<file path="src/rtl/p251_mul_arbiter.sv">
// Round-robin arbiter that lets N_REQ requesters share one multi-cycle multiplier.
// One operation is in flight at a time: IDLE -> ISSUE -> WAIT -> RESP -> IDLE.
module p251_mul_arbiter #(
    parameter int N_REQ = 4,
    parameter int WIDTH = 8
) (
    input  logic                   clk,
    input  logic                   rst_n,
    input  logic [N_REQ-1:0]       req,
    input  logic [N_REQ*WIDTH-1:0] in_1_flat,
    input  logic [N_REQ*WIDTH-1:0] in_2_flat,
    output logic [N_REQ-1:0]       ack,
    output logic [WIDTH-1:0]       res,
    output logic                   busy,
    output logic                   mul_start,
    output logic [WIDTH-1:0]       mul_in_1,
    output logic [WIDTH-1:0]       mul_in_2,
    input  logic [WIDTH-1:0]       mul_out,
    input  logic                   mul_done
);

    localparam int IDX_W = (N_REQ > 1) ? $clog2(N_REQ) : 1;
    localparam logic [IDX_W-1:0] LAST_RST = IDX_W'(N_REQ - 1);
    localparam logic [N_REQ-1:0] ONE_HOT0 = N_REQ'(1);

    typedef enum logic [1:0] {
        IDLE  = 2'd0,
        ISSUE = 2'd1,
        WAIT  = 2'd2,
        RESP  = 2'd3
    } state_t;

    state_t             state_q;
    logic [IDX_W-1:0]   last_q;
    logic [N_REQ-1:0]   ack_q;
    logic [WIDTH-1:0]   res_q;
    logic               busy_q;
    logic               mul_start_q;
    logic [WIDTH-1:0]   mul_in_1_q;
    logic [WIDTH-1:0]   mul_in_2_q;

    logic [IDX_W-1:0]   gnt_d;
    logic               hit_d;
    logic [WIDTH-1:0]   op1_s [N_REQ];
    logic [WIDTH-1:0]   op2_s [N_REQ];

    for (genvar g = 0; g < N_REQ; g++) begin : g_unpack
        assign op1_s[g] = in_1_flat[g*WIDTH +: WIDTH];
        assign op2_s[g] = in_2_flat[g*WIDTH +: WIDTH];
    end

    // Round-robin pick: search upward from last_q+1 with wrap, first requester wins.
    always_comb begin
        gnt_d = last_q;
        hit_d = 1'b0;
        for (int k = 1; k <= N_REQ; k++) begin
            logic [IDX_W-1:0] idx_v;
            idx_v = IDX_W'((int'(last_q) + k) % N_REQ);
            if (!hit_d && req[idx_v]) begin
                gnt_d = idx_v;
                hit_d = 1'b1;
            end else begin
                gnt_d = gnt_d;
            end
        end
    end

    // Controller FSM; every output is a register so nothing glitches toward the multiplier or requesters.
    always_ff @(posedge clk or negedge rst_n) begin
        if (!rst_n) begin
            state_q     <= IDLE;
            last_q      <= LAST_RST;
            ack_q       <= '0;
            res_q       <= '0;
            busy_q      <= 1'b0;
            mul_start_q <= 1'b0;
            mul_in_1_q  <= '0;
            mul_in_2_q  <= '0;
        end else begin
            case (state_q)
                IDLE: begin
                    ack_q <= '0;
                    if (hit_d) begin
                        last_q      <= gnt_d;
                        mul_in_1_q  <= op1_s[gnt_d];
                        mul_in_2_q  <= op2_s[gnt_d];
                        mul_start_q <= 1'b1;
                        busy_q      <= 1'b1;
                        state_q     <= ISSUE;
                    end else begin
                        mul_start_q <= 1'b0;
                        busy_q      <= 1'b0;
                        state_q     <= IDLE;
                    end
                end
                ISSUE: begin
                    mul_start_q <= 1'b0;
                    state_q     <= WAIT;
                end
                WAIT: begin
                    // No timeout: the multiplier is trusted to answer eventually.
                    if (mul_done) begin
                        res_q   <= mul_out;
                        ack_q   <= ONE_HOT0 << last_q;
                        state_q <= RESP;
                    end else begin
                        state_q <= WAIT;
                    end
                end
                RESP: begin
                    ack_q   <= '0;
                    busy_q  <= 1'b0;
                    state_q <= IDLE;
                end
                default: begin
                    ack_q       <= '0;
                    busy_q      <= 1'b0;
                    mul_start_q <= 1'b0;
                    state_q     <= IDLE;
                end
            endcase
        end
    end

    assign ack       = ack_q;
    assign res       = res_q;
    assign busy      = busy_q;
    assign mul_start = mul_start_q;
    assign mul_in_1  = mul_in_1_q;
    assign mul_in_2  = mul_in_2_q;

endmodule

</file>
<file path="config.mk">
export PLATFORM = asap7
export DESIGN_NAME = p251_mul_arbiter
export DESIGN_NICKNAME = d
export VERILOG_FILES = /design/src/rtl/p251_mul_arbiter.sv
export SDC_FILE = /design/constraint.sdc
export NUM_CORES = 1
export LEC_CHECK = 0
export BUFFER_PORTS_ARGS = -buffer_cell BUFx2_ASAP7_75t_R
export CORE_ASPECT_RATIO = 0.8
export CORE_UTILIZATION = 50
export CORNER = BC
export CTS_BUF_LIST = BUFx4_ASAP7_75t_R BUFx8_ASAP7_75t_R
export CTS_CLUSTER_SIZE = 20
export DETAILED_ROUTE_END_ITERATION = 8
export PLACE_DENSITY_LB_ADDON = 0.3
export SLEW_MARGIN = 10
export SYNTH_ARGS = -nofsm -noshare
export SYNTH_HDL_FRONTEND = slang
export SYNTH_SLANG_ARGS = --single-unit
</file>
<file path="constraint.sdc">
# times in ps, capacitances in fF
create_clock -name clk -period 240 [get_ports clk]
set_input_delay 48 -clock clk [delete_from_list [all_inputs] [get_ports clk]]
set_output_delay 48 -clock clk [all_outputs]
set_load 2 [all_outputs]
</file>
==> results of run 1 <==
layer usage:
layer  vias to the layer above  GRT usage [%]  wire length (um)
M7                           -              0                 0
M6                           0              0                 0
M5                           0           5.46                62
M4                          57           4.22                91
M3                         200           15.9               315
M2                        1430           17.9               251
M1                        1047              -                 -
worst paths after layout:
kind | from | endpoint | cells after the start
min in group asynchronous | rst_n | mul_start | 1
worst max-delay path | last_q[1] | mul_in_2[7] | 6
worst min register to register | ack[0] | ack[0] | 2
worst max register to register | last_q[1] | mul_in_2[7] | 6
worst min-delay path | mul_out[5] | res[5] | 2
max in group asynchronous | rst_n | last_q[0] | 1
worst max-delay path: stages, from the launching register on:
cell and delay (ps):
DFFASRHQNx1 56, INVx1 17, OA211x2 34, OAI21x1 11
BUFx3 26, AO22x1 28, AO221x2 23
state kept, by name, indices dropped and copies added (netlist names):
register and cells:
busy 1, mul_in_2 8, last_q 2, mul_in_1 8, state_q 2, res 8, ack 4, mul_start 1
metrics by stage:
step	instance area (um2)	hold WS, ps	std cells
after floorplan	33.3	22.2	267
after global placement	41.3	46.5	413
after detailed placement	41.3	46.3	413
after CTS	42.0	18.2	421
after global routing	42.0	17.6	421
final	42.0	19.0	421
placed cells by master (no fill, tap or decap):
cell type / n
BUFx3: 5
OA211x2: 19
NOR2x1: 8
NAND3x1: 1
AO32x1: 3
AND3x1: 2
AND4x1: 1
OA21x2: 2
OR3x1: 2
OR2x2: 1
INVx5: 1
AOI21x1: 1
AO22x1: 16
AO21x1: 27
NAND2x2: 1
INVx3: 2
NAND2x1: 3
BUFx4: 5
AND2x2: 34
DFFASRHQNx1: 34
AO221x1: 3
INVx1: 37
BUFx2: 108
OAI21x1: 3
TIEHIx1: 34
OR4x1: 1
XOR2x2: 1
OR2x6: 1
AO221x2: 13
kinds of logic after synthesis:
group | synth area share, %
flip-flops | 40.4
AO/OA/AOI/OAI | 32.1
AND/OR/NAND/NOR | 15.9
buffers and inverters | 11.0
other | 0.137
XOR/XNOR | 0.503
cell type report:
class / instances / area, um2 / area share, %
clock buffer: 5 / 0.510 / 1.21
clock inverter: 3 / 0.248 / 0.590
inverter: 37 / 1.62 / 3.85
multi-input combinational: 143 / 15.4 / 36.7
sequential: 34 / 12.9 / 30.7
tap: 52 / 1.52 / 3.61
tie: 34 / 1.49 / 3.54
timing repair buffer: 113 / 8.31 / 19.8
power by group through the flow:
| stage | Clock (uW) | Combinational [uW] | Sequential [uW] |
|---|---|---|---|
| after floorplan | 0 | 735 | 403 |
| after global placement | 0 | 835 | 419 |
| after detailed placement | 0 | 846 | 421 |
| after CTS | 140 | 848 | 415 |
| after global routing | 145 | 880 | 420 |
| final | 138 | 845 | 415 |
==> results.sh, run 1 <==
export IMPL_grt_pass1_wl_mm=1.15
export IMPL_yosysTopAreaCell="DFFASRHQNx1"
export IMPL_hold_viol=0
export IMPL_insertion_delay_ps=41
export IMPL_yosysMostFrequentCell="INVx1"
export IMPL_die_h_um=9.14
export IMPL_synthToLayoutAreaGrowth_pct=31.8
export IMPL_vias=2734
export IMPL_swShare_pct=38.6
export IMPL_yosys_cell_types_count=28
export IMPL_worstMarginPinSlew_ps=118
export IMPL_n_antenna_cell=0
export IMPL_rows=26
export IMPL_postSynthAreaPerCell_um2=0.136
export IMPL_cts_setup_buffers=0
export IMPL_power_total_uw=1400
export IMPL_min_path_type="input port to register"
export IMPL_io_buffers=108
export IMPL_drv_slew=0
export IMPL_cts_clk_slew_worst_paths_ps=17
export IMPL_start_kind="register"
export IMPL_criticalPathCategory="register to register"
export IMPL_drv_cap=0
export IMPL_slew_headroom_pct=63.1
export IMPL_cts_hold_buf=0
export IMPL_cts_resized_gates=0
export IMPL_cts_tree="built"
export IMPL_fill_cells=369
export IMPL_ys_ff_latch=34
export IMPL_gr_total_overflow=0
export IMPL_cts_root_buf="BUFx4"
export IMPL_yosysWarnings=1
export IMPL_grt_pass1_vias=2603
export IMPL_routed_wl_um=720
export IMPL_synth_top_area_share_pct=40.4
export IMPL_core_area_um2=62.2
export IMPL_worstPathArrival_ps=251
export IMPL_wl_per_cell_um=1.71
export IMPL_dr_pass1_iters=4
export IMPL_power_density_nw_per_um2=33300
export IMPL_htreeDepth=2
export IMPL_crit_path_end_kind="register"
export IMPL_setup_slack_ps=17.0
export IMPL_ir_worst_vdd_v=0.00723
export IMPL_routabilityCongestion=0.544
export IMPL_synth_area_leaders="DFFASRHQNx1, AND2x2, AO21x1"
export IMPL_drtAntennaViolNets=0
export IMPL_grt_setup_unrepaired="no"
export IMPL_fin_crit_ps=223
export IMPL_drive_gt1_share_pct=52.3
export IMPL_cp_required_ps=268
export IMPL_power_frac_clock_pct=9.9
export IMPL_finalClockSkew_ps=2.20
export IMPL_p_int_uw=859
export IMPL_setup_tns_ps=0
export IMPL_drc=0
export IMPL_synthTopCellsByCount="INVx1, AND2x2, DFFASRHQNx1"
export IMPL_boundaryPins=109
export IMPL_syn_inst=234
export IMPL_utilization_pct=67.6
export IMPL_viasPerCell=6.49
export IMPL_fin_crit_sh_pct=92.9
export IMPL_grt_max_degree=35
export IMPL_p_switching_uw=539
export IMPL_die_width_um=10.9
export IMPL_crit_fanout=33
export IMPL_ys_seq_area_share_pct=40.4
export IMPL_status="finished, final reports clean"
export IMPL_first_iter_violations=43
export IMPL_numCtsBuffers=5
export IMPL_initial_core_util_pct=51.3
export IMPL_synth_ff_type="DFFASRHQNx1"
export IMPL_hpwlAfterDp_um=564
export IMPL_grt_usage_pct=8.80
export IMPL_timing_reg2reg_setup_slack_ps=17
export IMPL_ys_async_sr_fraction_pct=100
export IMPL_pwr_share_seq_pct=29.7
export IMPL_dp_slack_ps=28.6
export IMPL_p_leak_uw=0.0202
export IMPL_finalSetupViolations=0
export IMPL_nets=447
export IMPL_clk_path_buf_depth=2
export IMPL_combinationalPowerShare_pct=60.4
export IMPL_fmax_ghz=4.48
export IMPL_clock_sinks=34
export IMPL_die_area_um2=99.9
export IMPL_syn_area_um2=31.9
Power figures use the tool's default switching activity.
==> inputs of run 2 (changes only) <==
CORE_UTILIZATION = 54   (was 50)
clock period = 260 ps   (was 240 ps; I/O delays follow)
==> results.sh, run 2 (same netlist as run 1, synthesis figures left out) <==
export IMPL_grt_max_degree=35
export IMPL_first_iter_violations=35
export IMPL_worstMarginPinSlew_ps=119
export IMPL_fill_cells=331
export IMPL_gr_total_overflow=0
export IMPL_grt_pass1_wl_mm=1.15
export IMPL_fmax_ghz=4.59
export IMPL_boundaryPins=109
export IMPL_rr_endpoint="mul_in_1[5]"
export IMPL_cts_root_buf="BUFx4"
export IMPL_final_area_um2=42.0
export IMPL_worstPathArrival_ps=246
export IMPL_dp_slack_ps=47.6
export IMPL_cts_hold_buf=0
export IMPL_ir_worst_vdd_v=0.00727
export IMPL_nets=447
export IMPL_grt_setup_unrepaired="no"
export IMPL_criticalPathCategory="register to register"
export IMPL_core_area_um2=57.6
export IMPL_setup_tns_ps=0
export IMPL_cts_resized_gates=0
export IMPL_r2r_cells=6
export IMPL_routabilityCongestion=0.566
export IMPL_drv_slew=0
export IMPL_reg2reg_from="last_q[0]"
export IMPL_min_to="res[4]"
export IMPL_layout_cells_non_filler=419
export IMPL_htreeDepth=2
export IMPL_drc=0
export IMPL_start_kind="register"
export IMPL_die_width_um=10.6
export IMPL_wl_per_cell_um=1.70
export IMPL_finalClockSkew_ps=2.11
export IMPL_vias=2676
export IMPL_grt_usage_pct=9.60
export IMPL_hold_viol=0
export IMPL_use_m3_pct=18.1
export IMPL_final_cell_mix="BUFx2, INVx1, AND2x2, DFFASRHQNx1, TIEHIx1"
export IMPL_timing_reg2reg_setup_slack_ps=42
export IMPL_rows=25
export IMPL_cts_clk_slew_worst_paths_ps=17
export IMPL_p_leak_uw=0.0202
export IMPL_drv_cap=0
export IMPL_io_buffers=108
export IMPL_clock_sinks=34
export IMPL_crit_fanout=17
export IMPL_n_antenna_cell=0
export IMPL_setup_slack_ps=42.1
export IMPL_use_m4_pct=5.38
export IMPL_synthToLayoutAreaGrowth_pct=31.8
export IMPL_power_density_nw_per_um2=30900
export IMPL_hpwlAfterDp_um=553
export IMPL_cp_required_ps=288
export IMPL_use_m2_pct=18.6
export IMPL_drive_gt1_share_pct=52.3
export IMPL_numCtsBuffers=5
export IMPL_grt_most_used_layer="M2"
export IMPL_crit_path_end_kind="register"
export IMPL_fin_crit_ps=218
export IMPL_status="finished, final reports clean"
export IMPL_drtAntennaViolNets=0
export IMPL_min_delay_start="mul_out[4]"
export IMPL_grt_pass1_vias=2634
export IMPL_layout_commonest_cell="BUFx2"
export IMPL_dp_cells=411
export IMPL_die_h_um=8.87
export IMPL_cts_tree="built"
export IMPL_hold_path_cell_count=2
export IMPL_slew_headroom_pct=62.9
export IMPL_insertion_delay_ps=41
export IMPL_initial_core_util_pct=55.4
export IMPL_cts_setup_buffers=0
export IMPL_seq_area_um2=12.9
export IMPL_die_area_um2=94.0
export IMPL_viasPerCell=6.39
export IMPL_utilization_pct=73.0
export IMPL_clk_path_buf_depth=2
export IMPL_multiInputGateArea_um2=15.4
export IMPL_placed_cell_area_um2=41.2
export IMPL_dr_pass1_iters=4
export IMPL_min_path_type="input port to register"
export IMPL_finalSetupViolations=0
export IMPL_routed_wl_um=713
export IMPL_fin_crit_sh_pct=83.8
## run 2: critical path, stage by stage (launching register included)
cell         delay (ps)
DFFASRHQNx1          63
NAND2x2              19
OA211x2              24
BUFx3                24
OR2x6                26
AO22x1               19
AO221x2              23
## run 2: worst max-delay path by stage
stage               startpoint  cells after the start          end  slack (ps)
floorplan            last_q[1]                      7  mul_in_1[6]          58
global placement        req[1]                      7  mul_in_1[4]          50
detailed placement      req[1]                      7  mul_in_2[6]          48
CTS                  last_q[0]                      6  mul_in_2[6]          46
global route         last_q[0]                      6  mul_in_1[5]          38
finish               last_q[0]                      6  mul_in_1[5]          42
## run 2: layout make-up
class | instances | share of cell area, %
inverter | 37 | 3.85
sequential | 34 | 30.7
tie | 34 | 3.54
clock inverter | 2 | 0.347
clock buffer | 6 | 1.63
tap | 50 | 3.47
timing repair buffer | 113 | 19.8
multi-input combinational | 143 | 36.7
## run 2: per-layer routing
| metal | routed length (um) | vias up |
|---|---|---|
| M7 | 0 | - |
| M6 | 0 | 0 |
| M5 | 62 | 0 |
| M4 | 103 | 61 |
| M3 | 324 | 206 |
| M2 | 223 | 1362 |
| M1 | - | 1047 |
## run 2: stage by stage
step / hold WS [ps] / total power [uW]
after floorplan: 26.2 / 1050
after global placement: 46.5 / 1160
after detailed placement: 47.2 / 1170
after CTS: 22.8 / 1300
after global routing: 22.5 / 1340
final: 22.4 / 1300
## run 2: report_power, final
group          switching [uW]  internal [uW]  leakage (uW)  total [uW]
registers                57.1            326       0.00386         383
logic                     363            413        0.0157         776
clock network            70.4           66.8      0.000631         137
total                     491            806        0.0202        1300
==> inputs of run 3 (changes only) <==
ABC_AREA = 1   (was default)
CORE_UTILIZATION = 53   (was 54)
clock period = 212 ps   (was 260 ps; I/O delays follow)
==> results.sh, run 3 <==
export IMPL_status="complete, but fails checks"
export IMPL_violations="setup timing"
export IMPL_synth_compound_gate_area_share_pct=29.0
export IMPL_syn_inst=349
export IMPL_layout_commonest_cell="BUFx2"
export IMPL_ys_seq_area_share_pct=31.0
export IMPL_cp_required_ps=241
export IMPL_die_area_um2=118
export IMPL_synthSimpleGateAreaFrac_pct=25.7
export IMPL_cts_clk_slew_worst_paths_ps=18
export IMPL_drive_gt1_share_pct=41.3
export IMPL_gr_total_overflow=0
export IMPL_start_kind="register"
export IMPL_crit_path_start="last_q[0]"
export IMPL_slew_headroom_pct=61.3
export IMPL_crit_family="buffers and inverters"
export IMPL_finalSetupViolations=18
export IMPL_synth_ff_type="DFFASRHQNx1"
export IMPL_yosysMostFrequentCell="INVx1"
export IMPL_syn_area_um2=41.6
export IMPL_htreeDepth=2
export IMPL_crit_path_frequent_cell="AOI21x1"
export IMPL_postSynthAreaPerCell_um2=0.119
export IMPL_ys_async_sr_fraction_pct=100
export IMPL_fin_crit_ps=238
export IMPL_crit_path_end_kind="register"
export IMPL_criticalPathCategory="register to register"
export IMPL_min_path_type="input port to register"
export IMPL_hold_path_cell_count=2
export IMPL_routed_wl_mm=1.00
export IMPL_io_buffers=108
export IMPL_cts_tree="built"
export IMPL_cts_root_buf="BUFx4"
export IMPL_vias=3618
export IMPL_grt_setup_unrepaired="yes"
export IMPL_synth_top_area_share_pct=31.0
export IMPL_r2r_cells=14
export IMPL_timing_reg2reg_setup_slack_ps=-26
export IMPL_drc=0
export IMPL_synthTopCellsByCount="INVx1, AOI21x1, NOR2x1"
export IMPL_fin_crit_sh_pct=112
export IMPL_dr_pass1_iters=3
export IMPL_yosysTopAreaCell="DFFASRHQNx1"
export IMPL_critical_path_depth=14
export IMPL_cts_hold_buf=0
export IMPL_worstPathBufferInverterCount=6
export IMPL_drtAntennaViolNets=0
export IMPL_ys_ff_latch=34
export IMPL_die_h_um=9.92
export IMPL_drv_slew=0
export IMPL_dp_slack_ps=-27.6
export IMPL_fmax_ghz=4.20
export IMPL_synth_area_leaders="DFFASRHQNx1, AOI21x1, NOR2x1"
export IMPL_wl_per_cell_um=1.69
export IMPL_die_width_um=11.9
export IMPL_hpwlAfterDp_um=726
export IMPL_min_to="res[7]"
export IMPL_finalClockSkew_ps=2.14
export IMPL_worstPathArrival_ps=267
export IMPL_first_iter_violations=83
export IMPL_crit_chain="BUFx6f > BUFx12f > NAND2x2 > AOI21x1 > INVx1 > BUFx3 > NAND2x2 > AOI21x1 > NOR2x1 > INVx2 > BUFx6f > NOR2x2 > AOI21x1 > AOI21x1"
export IMPL_reg2reg_from="last_q[0]"
export IMPL_clk_path_buf_depth=2
export IMPL_n_antenna_cell=0
export IMPL_hold_viol=0
export IMPL_yosys_area_share_xor_xnor_pct=0.771
export IMPL_viasPerCell=6.10
export IMPL_grt_pass1_vias=3659
export IMPL_insertion_delay_ps=41
export IMPL_routabilityCongestion=0.532
export IMPL_initial_core_util_pct=54.0
export IMPL_synth_adder_area_share_pct=0
export IMPL_crit_fanout=7
export IMPL_yosys_cell_types_count=25
export IMPL_grt_usage_pct=10.9
export IMPL_synthToLayoutAreaGrowth_pct=42.1
export IMPL_numCtsBuffers=5
export IMPL_drv_cap=0
export IMPL_rr_endpoint="mul_in_1[1]"
export IMPL_core_area_um2=77.0
export IMPL_synth_comb_area_leader="compound AO/OA/AOI/OAI gates"
export IMPL_grt_max_degree=35
export IMPL_final_cell_mix="BUFx2, INVx1, AOI21x1"
export IMPL_grt_pass1_wl_mm=1.66
export IMPL_cp_slowest_cell="DFFASRHQNx1"
export IMPL_nets=613
export IMPL_clock_sinks=34
export IMPL_boundaryPins=109
export IMPL_setup_slack_ps=-26.1
export IMPL_min_delay_start="mul_out[7]"
export IMPL_yosysWarnings=1
export IMPL_rows=29
export IMPL_slowest_delay_ps=44
export IMPL_worstMarginPinSlew_ps=124
run 3: cell types whose count changed after synthesis, sizes merged, moves of 14 or more:
| cell | before | now |
|---|---|---|
| INV | 37 | 76 |
| NAND2 | 4 | 40 |
| AND3 | 2 | 16 |
| NOR2 | 8 | 47 |
| AND2 | 34 | 3 |
| OA211 | 19 | 0 |
| AO221 | 16 | 0 |
| AO21 | 27 | 12 |
| OAI21 | 3 | 24 |
| AO22 | 16 | 0 |
| AOI21 | 1 | 65 |
run 3: cell families (layout without fill, tap and decap cells):
family                 count (synthesis)  after routing
flip-flops                            34             34
other                                  1             34
AO/OA/AOI/OAI                        106            106
buffers and inverters                 97            250
AND/OR/NAND/NOR                      109            109
XOR/XNOR                               2              2
run 3: layer usage:
metal  global-route usage (%)  vias to the layer above  routed length [um]
M7                          0                        -                   0
M6                          0                        0                   0
M5                       4.51                        0                  70
M4                       3.65                       82                 138
M3                       21.0                      282                 472
M2                       24.5                     1838                 319
M1                          -                     1416                   -
run 3: area by class of cell:
type / count / area (um2)
multi-input combinational: 217 / 24.2
fill: 401 / 17.9
timing repair buffer: 165 / 14.5
sequential: 34 / 12.9
inverter: 76 / 3.54
tap: 58 / 1.69
tie: 34 / 1.49
clock buffer: 5 / 0.510
clock inverter: 3 / 0.248
timing repair inverter: 1 / 0.0875
run 3: repair_timing:
action	in CTS	in global routing
gates resized for setup	45	3
setup buffers	5	2
setup endpoints to repair	21	18
pin swaps	19	15
cloned	11	0
run 3: worst max path at each step:
stage / endpoint / slack [ps]
after floorplan: mul_in_2[5] / -24
after global placement: mul_in_1[6] / -24
after detailed placement: mul_in_1[1] / -28
after CTS: mul_in_1[7] / -23
after global routing: mul_in_1[7] / -34
final: mul_in_1[1] / -26
run 3: metrics by stage:
step | cell area, um2 | hold WS, ps | std cells | utilization [%] | TNS, ps
floorplan | 43.2 | 16.6 | 382 | - | -335
global placement | 54.7 | 45.7 | 567 | 71.1 | -353
detailed placement | 54.7 | 45.8 | 567 | 71.1 | -405
CTS | 58.7 | 11.1 | 591 | 76.3 | -359
global route | 59.1 | 10.2 | 593 | 76.8 | -541
finish | 59.1 | 11.6 | 593 | 76.8 | -399
Power of run 3 is left out: the tool's default activity adds up to more than one toggle a clock period on the data nets, which glitch-free logic cannot reach.
